File: config.mk
export PLATFORM = ihp-sg13g2
export DESIGN_NAME = clock_rst_seq
export DESIGN_NICKNAME = d
export VERILOG_FILES = /design/src/rtl/clock_rst_seq.sv
export SDC_FILE = /design/constraint.sdc
export NUM_CORES = 1
export LEC_CHECK = 0
export BUFFER_PORTS_ARGS = -buffer_cell sg13g2_buf_1
export CORE_MARGIN = 35
export CORE_UTILIZATION = 30
export CTS_BUF_LIST = sg13g2_buf_4
export DETAILED_ROUTE_END_ITERATION = 16
export SKIP_LAST_GASP = 1
export SLEW_MARGIN = 15
export SYNTH_ARGS = -nofsm -noshare
export SYNTH_HDL_FRONTEND = slang
export SYNTH_SLANG_ARGS = --single-unit
File: constraint.sdc
create_clock -name clk_pix -period 3 [get_ports clk_pix]
set_clock_uncertainty 0.15 [all_clocks]
set_input_delay 0.9 -clock clk_pix [delete_from_list [all_inputs] [get_ports clk_pix]]
set_output_delay 0.9 -clock clk_pix [all_outputs]
set_load 0.03 [all_outputs]
File: src/rtl/clock_rst_seq.sv
// Post-PLL reset sequencer with per-channel divided clock-enables, running in the clk_pix domain.
// Optional lock-loss event counter (loss_count) when CLOCK_RST_SEQ_LOSS_CNT_EN is defined.
module clock_rst_seq #(
    parameter int CHANNELS    = 2,
    parameter int DIV_W       = 8,
    parameter int SYNC_STAGES = 2,
    parameter int HOLD_CYCLES = 16
) (
    input  logic                      clk_pix,
    input  logic                      rst,
    input  logic                      pll_locked,
    input  logic [CHANNELS*DIV_W-1:0] div,
    input  logic                      lock_lost_clr,
    output logic                      rst_out,
    output logic                      ready,
    output logic [CHANNELS-1:0]       ce,
`ifdef CLOCK_RST_SEQ_LOSS_CNT_EN
    output logic                      lock_lost,
    output logic [7:0]                loss_count
`else
    output logic                      lock_lost
`endif
);

    localparam int HC_W = (HOLD_CYCLES > 1) ? $clog2(HOLD_CYCLES) : 1;

    typedef enum logic [1:0] {S_WAIT_LOCK, S_HOLD, S_RUN} state_t;

    state_t                 r_state;
    state_t                 w_state_nxt;
    logic [SYNC_STAGES-1:0] r_sync;
    logic                   w_lock_s;
    logic [HC_W-1:0]        r_hold;
    logic [HC_W-1:0]        w_hold_nxt;
    logic                   w_loss;
    logic                   r_lock_lost;

    assign w_lock_s = r_sync[SYNC_STAGES-1];

    always_ff @(posedge clk_pix or posedge rst) begin
        if (rst) begin
            r_sync  <= '0;
            r_state <= S_WAIT_LOCK;
            r_hold  <= '0;
        end else begin
            r_sync  <= {r_sync[SYNC_STAGES-2:0], pll_locked};
            r_state <= w_state_nxt;
            r_hold  <= w_hold_nxt;
        end
    end

    // Lock loss is tested before the hold countdown so it always wins.
    always_comb begin
        w_state_nxt = r_state;
        w_hold_nxt  = r_hold;
        w_loss      = 1'b0;
        case (r_state)
            S_WAIT_LOCK: begin
                if (w_lock_s) begin
                    w_state_nxt = S_HOLD;
                    w_hold_nxt  = HC_W'(HOLD_CYCLES - 1);
                end
            end
            S_HOLD: begin
                if (!w_lock_s) begin
                    w_state_nxt = S_WAIT_LOCK;
                    w_loss      = 1'b1;
                end else if (r_hold == '0) begin
                    w_state_nxt = S_RUN;
                end else begin
                    w_hold_nxt = r_hold - 1'b1;
                end
            end
            S_RUN: begin
                if (!w_lock_s) begin
                    w_state_nxt = S_WAIT_LOCK;
                    w_loss      = 1'b1;
                end
            end
            default: w_state_nxt = S_WAIT_LOCK;
        endcase
    end

    assign rst_out = (r_state != S_RUN);
    assign ready   = (r_state == S_RUN);

    always_ff @(posedge clk_pix or posedge rst) begin
        if (rst)
            r_lock_lost <= 1'b0;
        else if (w_loss)
            r_lock_lost <= 1'b1;
        else if (lock_lost_clr)
            r_lock_lost <= 1'b0;
    end

    assign lock_lost = r_lock_lost;

`ifdef CLOCK_RST_SEQ_LOSS_CNT_EN
    logic [7:0] r_loss_cnt;

    always_ff @(posedge clk_pix or posedge rst) begin
        if (rst)
            r_loss_cnt <= 8'd0;
        else if (w_loss) begin
            if (r_loss_cnt != 8'hFF)
                r_loss_cnt <= r_loss_cnt + 8'd1;
        end else if (lock_lost_clr)
            r_loss_cnt <= 8'd0;
    end

    assign loss_count = r_loss_cnt;
`endif

    // Counters sit at 0 until RUN, so every channel pulses on the first ready cycle.
    for (genvar g = 0; g < CHANNELS; g++) begin : g_ch
        logic [DIV_W-1:0] w_div;
        logic [DIV_W-1:0] w_lim;
        logic [DIV_W-1:0] r_cnt;

        assign w_div = div[g*DIV_W +: DIV_W];
        assign w_lim = (w_div == {DIV_W{1'b0}}) ? {DIV_W{1'b0}} : w_div - 1'b1;

        always_ff @(posedge clk_pix or posedge rst) begin
            if (rst)
                r_cnt <= '0;
            else if (r_state != S_RUN)
                r_cnt <= '0;
            else if (r_cnt >= w_lim)
                r_cnt <= '0;
            else
                r_cnt <= r_cnt + 1'b1;
        end

        assign ce[g] = (r_state == S_RUN) && (r_cnt == '0);
    end

endmodule

Word level (Yosys, flattened, before mapping):

Cells that the tools add are included.
W data, S select, Z words.

* register bits after elaboration: 25
* bits of input ports: 20
* output and inout port bits: 5
* word-level logic and storage cells: 53

* $add $sub $neg: 5
* order comparisons: 2
* equality and inequality tests: 8
* multiplexer cells: 19
* reduce and logical (&&, ||, !) cells: 13

Operator list (number)
* $mux W8: 6
* $logic_not A8 Y1: 4
* $add A8 B1 Y8 const B: 2
* $ge A8 B8 Y1: 2
* $sub A8 B1 Y8 const B: 2
* $mux W4: 3
* $ne A2 B2 Y1 const B: 5
* $mux W2: 4
* $pmux W4 S2: 1
* $pmux W2 S3: 1
* $logic_not A4 Y1: 1
* $mux W1: 4
* $reduce_and A4 Y1: 1
* $reduce_bool A2 Y1: 2
* $sub A4 B1 Y4 const B: 1
* $ne A3 B3 Y1 const B: 1
* $reduce_and A3 Y1: 1
* $eq A2 B1 Y1 const B: 1
* $eq A2 B2 Y1 const B: 1
* $logic_and A1 B1 Y1: 2
* $logic_not A2 Y1: 1
* $reduce_or A2 Y1: 1

Logic depth before layout (Yosys ltp):

Gate-level depths: netlist of the first run.

* depth in word-level cells: 5
* gate-level depth with buffers: 9
* mapped depth without buffers: 8

Worst setup path before layout of the first run:

Ideal clock, no wire load.

* kind: register -> output
* start point: reg r_state[0]
* end point: out ce[0]
* arrival time: 1.229 ns
* data required time: 1.950 ns
* setup slack: 0.721 ns
* stages on the path, launching flop included: 6
* buffers on the path: 0
* cells stage by stage: dfrbpq_1 > inv_1 > nand2_1 > inv_1 > nand3_1 > nor4_1

* word-level cells in the longest chain between the ends: 2

Ends and longest elaborated chain
* start: declaration: RTL line 29 `state_t r_state;`
* start signal: assignment: RTL line 47 `r_state <= w_state_nxt;`
* $eq A2 B2 Y1
* via ready: RTL line 15 `output logic ready,`
* $logic_and A1 B1 Y1: RTL line 134 `assign ce[g] = (r_state == S_RUN) && (r_cnt == '0);`
* end: declaration: RTL line 16 `output logic [CHANNELS-1:0] ce,`

The timed path passes the listed nets, and every way through them passes these cells.

Worst setup path after layout of the first run:

* start point: reg r_state[0]
* end point: out ce[0]

* word-level cells in the longest chain between the ends: 2

Ends and longest elaborated chain (RTL line)
* $eq A2 B2 Y1: 134
* $logic_and A1 B1 Y1: 134

No other way between the ends.

==> impl_metrics.json, run 1 <==
{
  "post-route-drc-count": 0,
  "clkTransAtPathRegs_ps": 50,
  "setup_viol": 0,
  "intPower_mw": 0.540,
  "place_ws_ps": 637,
  "synth_area_leaders": "dfrbpq_1 (39%), o21ai_1 (6.4%), xnor2_1 (5.6%)",
  "synth_seq_cells": 25,
  "yosysSeqAreaShare_pct": 39.4,
  "dp_hpwl_um": 4380,
  "gp_congestion": 0.479,
  "fanout_violations": 0,
  "status": "completed",
  "core-area_um2": 9950,
  "cpLargestDelayFamily": "buffers and inverters",
  "path_cells": "inv_1, nand2_1, inv_1, buf_1, nand3_1, nor4_1, buf_1",
  "num_io_pins": 25,
  "cts_tree": "built",
  "start_kind": "flop",
  "maxCapViolations": 0,
  "postCtsSetupBuffers": 0,
  "tightest_slew_ps": 357,
  "nFillCells": 677,
  "hold_ws_ps": 48.0,
  "drtIter0Drc": 61,
  "min_period_ps": 2300,
  "worst_path_largest_cell_delay_ps": 200,
  "final_util_pct": 33.6,
  "tap_cells": 0,
  "cts_root_buffer": "buf_4",
  "netlist.top_cell.by_area": "dfrbpq_1",
  "drive_gt1_share_pct": 2.82,
  "cp_num_buf_inv": 4,
  "antenna_found_initial": 0,
  "total_switching_power_mw": 0.103,
  "holdCritPathClass": "flop to flop",
  "cts_inserted_buffers": 5,
  "grt_max_degree": 9,
  "drtAntennaViolNets": 0,
  "rsz0062_at_grt": "false",
  "cts.repair.resized": 0,
  "insertion_delay_ps": 190,
  "power_density_nw_per_um2": 193,
  "die_area_um2": 29500,
  "crit_required_ps": 1950,
  "num_rows": 26,
  "synth_area_per_cell_um2": 14.4,
  "cts_sinks": 25,
  "ys_types": 30,
  "finalCritPeriodShare_pct": 76.5,
  "grt_first_pass_wirelength_um": 8810,
  "synth_warnings": 1,
  "routedWlPerCell_um": 22.2,
  "io_buffers": 24,
  "relSlewSlack_pct": 85.8,
  "cp-end-kind": "primary output",
  "grt_pass1_vias": 1504,
  "clk_path_buf_depth": 2,
  "syn_area_um2": 3110,
  "vdd_drop_max_mv": 1.44,
  "pwr-share-seq_pct": 71.6,
  "slew_viol_final": 0,
  "synthesis.nets": 236,
  "nets": 267,
  "leakagePower_nw": 417,
  "fin_tns_setup_ps": 0,
  "final_cells": 248,
  "cts_hold_buf": 0,
  "netSwitchingFraction_pct": 16.0,
  "viasPerCell": 6.04,
  "syn2layout_area_growth_pct": 7.59,
  "dr.pass1.iters": 4,
  "initial_utilization_pct": 31.2,
  "crit_slowest_cell": "dfrbpq_1",
  "synthFlopType": "dfrbpq_1",
  "synth_cells": 216,
  "dp.cells": 240,
  "p_comb_share_pct": 7.3,
  "fmax_mhz": 435,
  "hold_viol_final": 0,
  "worstSetupPathType": "flop to primary output",
  "pwr-share-clk_pct": 21.0,
  "path_max_fanout": 6,
  "vias": 1498,
  "wl_um": 5510,
  "die_h_um": 172,
  "synth_top_area_share_pct": 39.4,
  "n_antenna_cell": 0,
  "worstPathArrival_ps": 1250,
  "fp.dieW_um": 172,
  "grt_usage_pct": 2.55,
  "setup_slack_ps": 704,
  "overflow": 0,
  "htreeDepth": 2
}
[worst register-to-register path: cells and delay by family, from the launching register on]
family,cells,stage delay [ps]
multiplexers,1,140
AO/OA/AOI/OAI,4,660
AND/OR/NAND/NOR,1,170
flip-flops,1,230
[cell families (layout without fill, tap and decap cells)]
| logic type | after synthesis | in the layout | synth area share (%) |
|---|---|---|---|
| AND/OR/NAND/NOR | 92 | 92 | 27.7 |
| flip-flops | 25 | 25 | 39.4 |
| XOR/XNOR | 17 | 17 | 7.94 |
| multiplexers | 2 | 2 | 1.17 |
| buffers and inverters | 24 | 56 | 5.43 |
| AO/OA/AOI/OAI | 56 | 56 | 18.4 |
[synth_stat cells (all sizes together), types with 8 or more instances]
cell    number
inv         18
nor4         8
o21ai       22
xnor2       12
nor3        10
and2        10
nor2        14
dfrbpq      25
nand2b      10
nand3        8
a21oi       19
nand2       10
a221oi       8
[path summary, 6_finish.rpt]
| kind | start | endpoint | slack [ps] | depth (start not counted) |
|---|---|---|---|---|
| min | r_sync[0]$_DFF_PP0_ | r_sync[1]$_DFF_PP0_ | 50 | 0 |
| max in group asynchronous | rst | g_ch[1].r_cnt[4]$_DFF_PP0_ | 1460 | 4 |
| max reg2reg | g_ch[0].r_cnt[2]$_DFF_PP0_ | g_ch[0].r_cnt[7]$_DFF_PP0_ | 1530 | 6 |
| min in group asynchronous | rst | g_ch[1].r_cnt[7]$_DFF_PP0_ | 840 | 2 |
| min reg2reg | r_sync[0]$_DFF_PP0_ | r_sync[1]$_DFF_PP0_ | 50 | 0 |
| max | r_state[0]$_DFFE_PP0P_ | ce[0] | 700 | 7 |
[metal layers]
metal | GRT usage (%) | up-vias | part of all wire (%) | wire [um]
Metal1 | - | 838 | - | -
Metal5 | 0 | - | 0 | 0
Metal4 | 0 | 0 | 0.87 | 48
Metal2 | 6.43 | 644 | 58 | 3210
Metal3 | 4.02 | 16 | 41 | 2250
[registers in the layout, indices dropped and copies added, names as in the netlist]
name,count
r_hold,4
lock_lost,1
g_ch.r_cnt,16
r_state,2
r_sync,2
[cell usage in the layout, fill, tap and decap left out, types with 9 or more instances in the layout]
cell	n
nor3_1	9
nand2_1	10
a21oi_1	19
nor2_1	14
inv_1	21
dfrbpq_1	25
buf_1	30
nand2b_1	10
xnor2_1	12
o21ai_1	22
and2_1	10
[layout make-up]
type | instances | area (um2) | area share (%)
Clock buffer | 5 | 72.6 | 2.17
Clock inverter | 3 | 16.3 | 0.488
Inverter | 18 | 98.0 | 2.93
Multi-Input combinational cell | 167 | 1710 | 51.3
Sequential cell | 25 | 1220 | 36.6
Timing Repair Buffer | 30 | 218 | 6.51
[power groups by stage]
stage | Sequential [mW] | Clock, mW | Combinational (mW)
after floorplan | 0.467 | 0 | 0.0276
after global placement | 0.467 | 0 | 0.0465
after detailed placement | 0.467 | 0 | 0.0473
after CTS | 0.461 | 0.140 | 0.0477
after global routing | 0.461 | 0.152 | 0.0532
final | 0.461 | 0.135 | 0.0473
[through the flow]
stage,power (mW),cell area [um2]
global route,0.666,3340
floorplan,0.495,3110
CTS,0.649,3340
detailed placement,0.515,3260
finish,0.644,3340
global placement,0.514,3260
Note: power is estimated with default switching activity, not from simulation.
==> run 2: changes to the inputs <==
==> constraint.sdc (replaced) <==
create_clock -name clk_pix -period 2.2 [get_ports clk_pix]
set_clock_uncertainty 0.15 [all_clocks]
set_input_delay 0.66 -clock clk_pix [delete_from_list [all_inputs] [get_ports clk_pix]]
set_output_delay 0.66 -clock clk_pix [all_outputs]
set_load 0.03 [all_outputs]
==> impl_metrics.json, run 2 (same netlist as run 1, synthesis figures left out) <==
{
  "status": "completed",
  "cts_root_buffer": "buf_4",
  "crit_top_cell": "inv_1",
  "crit_required_ps": 1390,
  "num_rows": 26,
  "cts_inserted_buffers": 5,
  "gp_congestion": 0.479,
  "drive_gt1_share_pct": 2.81,
  "crit_slowest_cell": "dfrbpq_1",
  "min_period_ps": 1960,
  "initial_utilization_pct": 31.2,
  "io_buffers": 24,
  "core-area_um2": 9950,
  "htreeDepth": 2,
  "tap_cells": 0,
  "clkTransAtPathRegs_ps": 50,
  "power_density_nw_per_um2": 262,
  "cpLargestDelayFamily": "buffers and inverters",
  "path_cells": "inv_1, nand2_1, inv_1, nand3_1, nor4_1, buf_1",
  "fanout_violations": 0,
  "grt_pass1_vias": 1536,
  "start_kind": "flop",
  "largest_register_ffs": 16,
  "fin_tns_setup_ps": 0,
  "grt_max_degree": 9,
  "cts_sinks": 25,
  "dp_hpwl_um": 4630,
  "n_antenna_cell": 0,
  "cts_tree": "built",
  "drtIter0Drc": 69,
  "dr.pass1.iters": 4,
  "cp_num_buf_inv": 3,
  "worstPathArrival_ps": 1150,
  "cp-end-kind": "primary output",
  "cts.repair.resized": 0,
  "holdCritPathClass": "flop to flop",
  "setup_viol": 0,
  "reg_top3": "g_ch.r_cnt (16), r_hold (4)",
  "postCtsSetupBuffers": 0,
  "multiInputGateArea_um2": 1710,
  "finalPower_mw": 0.877,
  "die_area_um2": 29500,
  "clk_path_buf_depth": 2,
  "nFillCells": 668,
  "antenna_found_initial": 0,
  "relSlewSlack_pct": 90.9,
  "slew_viol_final": 0,
  "regMostFlops": "g_ch.r_cnt",
  "rsz0062_at_grt": "false",
  "fp.dieW_um": 172,
  "grt_usage_pct": 2.76,
  "final_common_cell": "buf_1",
  "wl_um": 5740,
  "post-route-drc-count": 0,
  "vdd_drop_max_mv": 2.31,
  "insertion_delay_ps": 190,
  "vias": 1511,
  "fmax_mhz": 509,
  "cts_hold_buf": 0,
  "die_h_um": 172,
  "worst_path_largest_cell_delay_ps": 200,
  "layout.cells.most_common_list": "buf_1 (31), dfrbpq_1 (25), o21ai_1 (22), inv_1 (21), a21oi_1 (19)",
  "nets": 268,
  "maxCapViolations": 0,
  "grt_first_pass_wirelength_um": 9460,
  "worstSetupPathType": "flop to primary output",
  "hold_viol_final": 0,
  "viasPerCell": 6.07,
  "tightest_slew_ps": 229,
  "overflow": 0,
  "syn2layout_area_growth_pct": 7.82,
  "finalCritPeriodShare_pct": 89.3,
  "routedWlPerCell_um": 23.1,
  "path_max_fanout": 7,
  "leakagePower_nw": 420,
  "num_io_pins": 25,
  "drtAntennaViolNets": 0,
  "ff_latch_area_um2": 1220
}
-- run 2: changes by cell type in the layout (fill, tap and decap cells not counted), sizes merged --
cell,before,now
buf,35,36
-- run 2: metrics by stage --
stage                     hold WS (ps)  worst slack, ps  instance area (um2)  utilization [%]  std cells
after floorplan                   33.6              161                 3110                -        216
after global placement            36.1              146                 3260             32.8        241
after detailed placement          35.6              107                 3260             32.8        241
after CTS                         47.6              191                 3350             33.7        249
after global routing              52.9             66.5                 3350             33.7        249
final                             49.4              236                 3350             33.7        249
-- run 2: worst paths after layout --
kind                                   startpoint                    endpoint  slack [ps]  depth (start not counted)
max in group asynchronous                     rst       lock_lost$_DFFE_PP0P_        1000                          3
hold / removal                r_sync[0]$_DFF_PP0_         r_sync[1]$_DFF_PP0_          50                          0
min in group asynchronous                     rst  g_ch[1].r_cnt[1]$_DFF_PP0_         610                          2
setup / recovery           r_state[0]$_DFFE_PP0P_                       ce[1]         240                          6
hold reg to reg               r_sync[0]$_DFF_PP0_         r_sync[1]$_DFF_PP0_          50                          0
setup reg to reg           r_state[0]$_DFFE_PP0P_  g_ch[0].r_cnt[7]$_DFF_PP0_         730                         10
-- run 2: layout make-up --
cell class	count	area share [%]
multi-input combinational	167	51.2
sequential	25	36.5
timing repair buffer	31	6.71
inverter	18	2.92
clock buffer	5	2.17
clock inverter	3	0.487
-- run 2: routing by layer --
layer | vias up | GRT usage, % | wire (um)
Metal5 | - | 0 | 0
Metal4 | 0 | 0 | 41
Metal3 | 10 | 3.91 | 2240
Metal2 | 661 | 7.54 | 3460
Metal1 | 840 | - | -
-- run 2: power breakdown --
part	total, mW	switching, mW	internal, mW
clock network	0.184	0.0953	0.0880
registers	0.629	0.00602	0.623
logic	0.0645	0.0387	0.0257
total	0.877	0.140	0.737
-- run 2: worst register-to-register path, stage delays in order, from the launching register on --
cell	delay (ps)
dfrbpq_1	200
inv_1	60
nand2_1	70
inv_1	160
buf_1	150
nand3_1	100
a21oi_1	80
nor3_1	60
o21ai_1	40
buf_1	160
nor2b_1	120
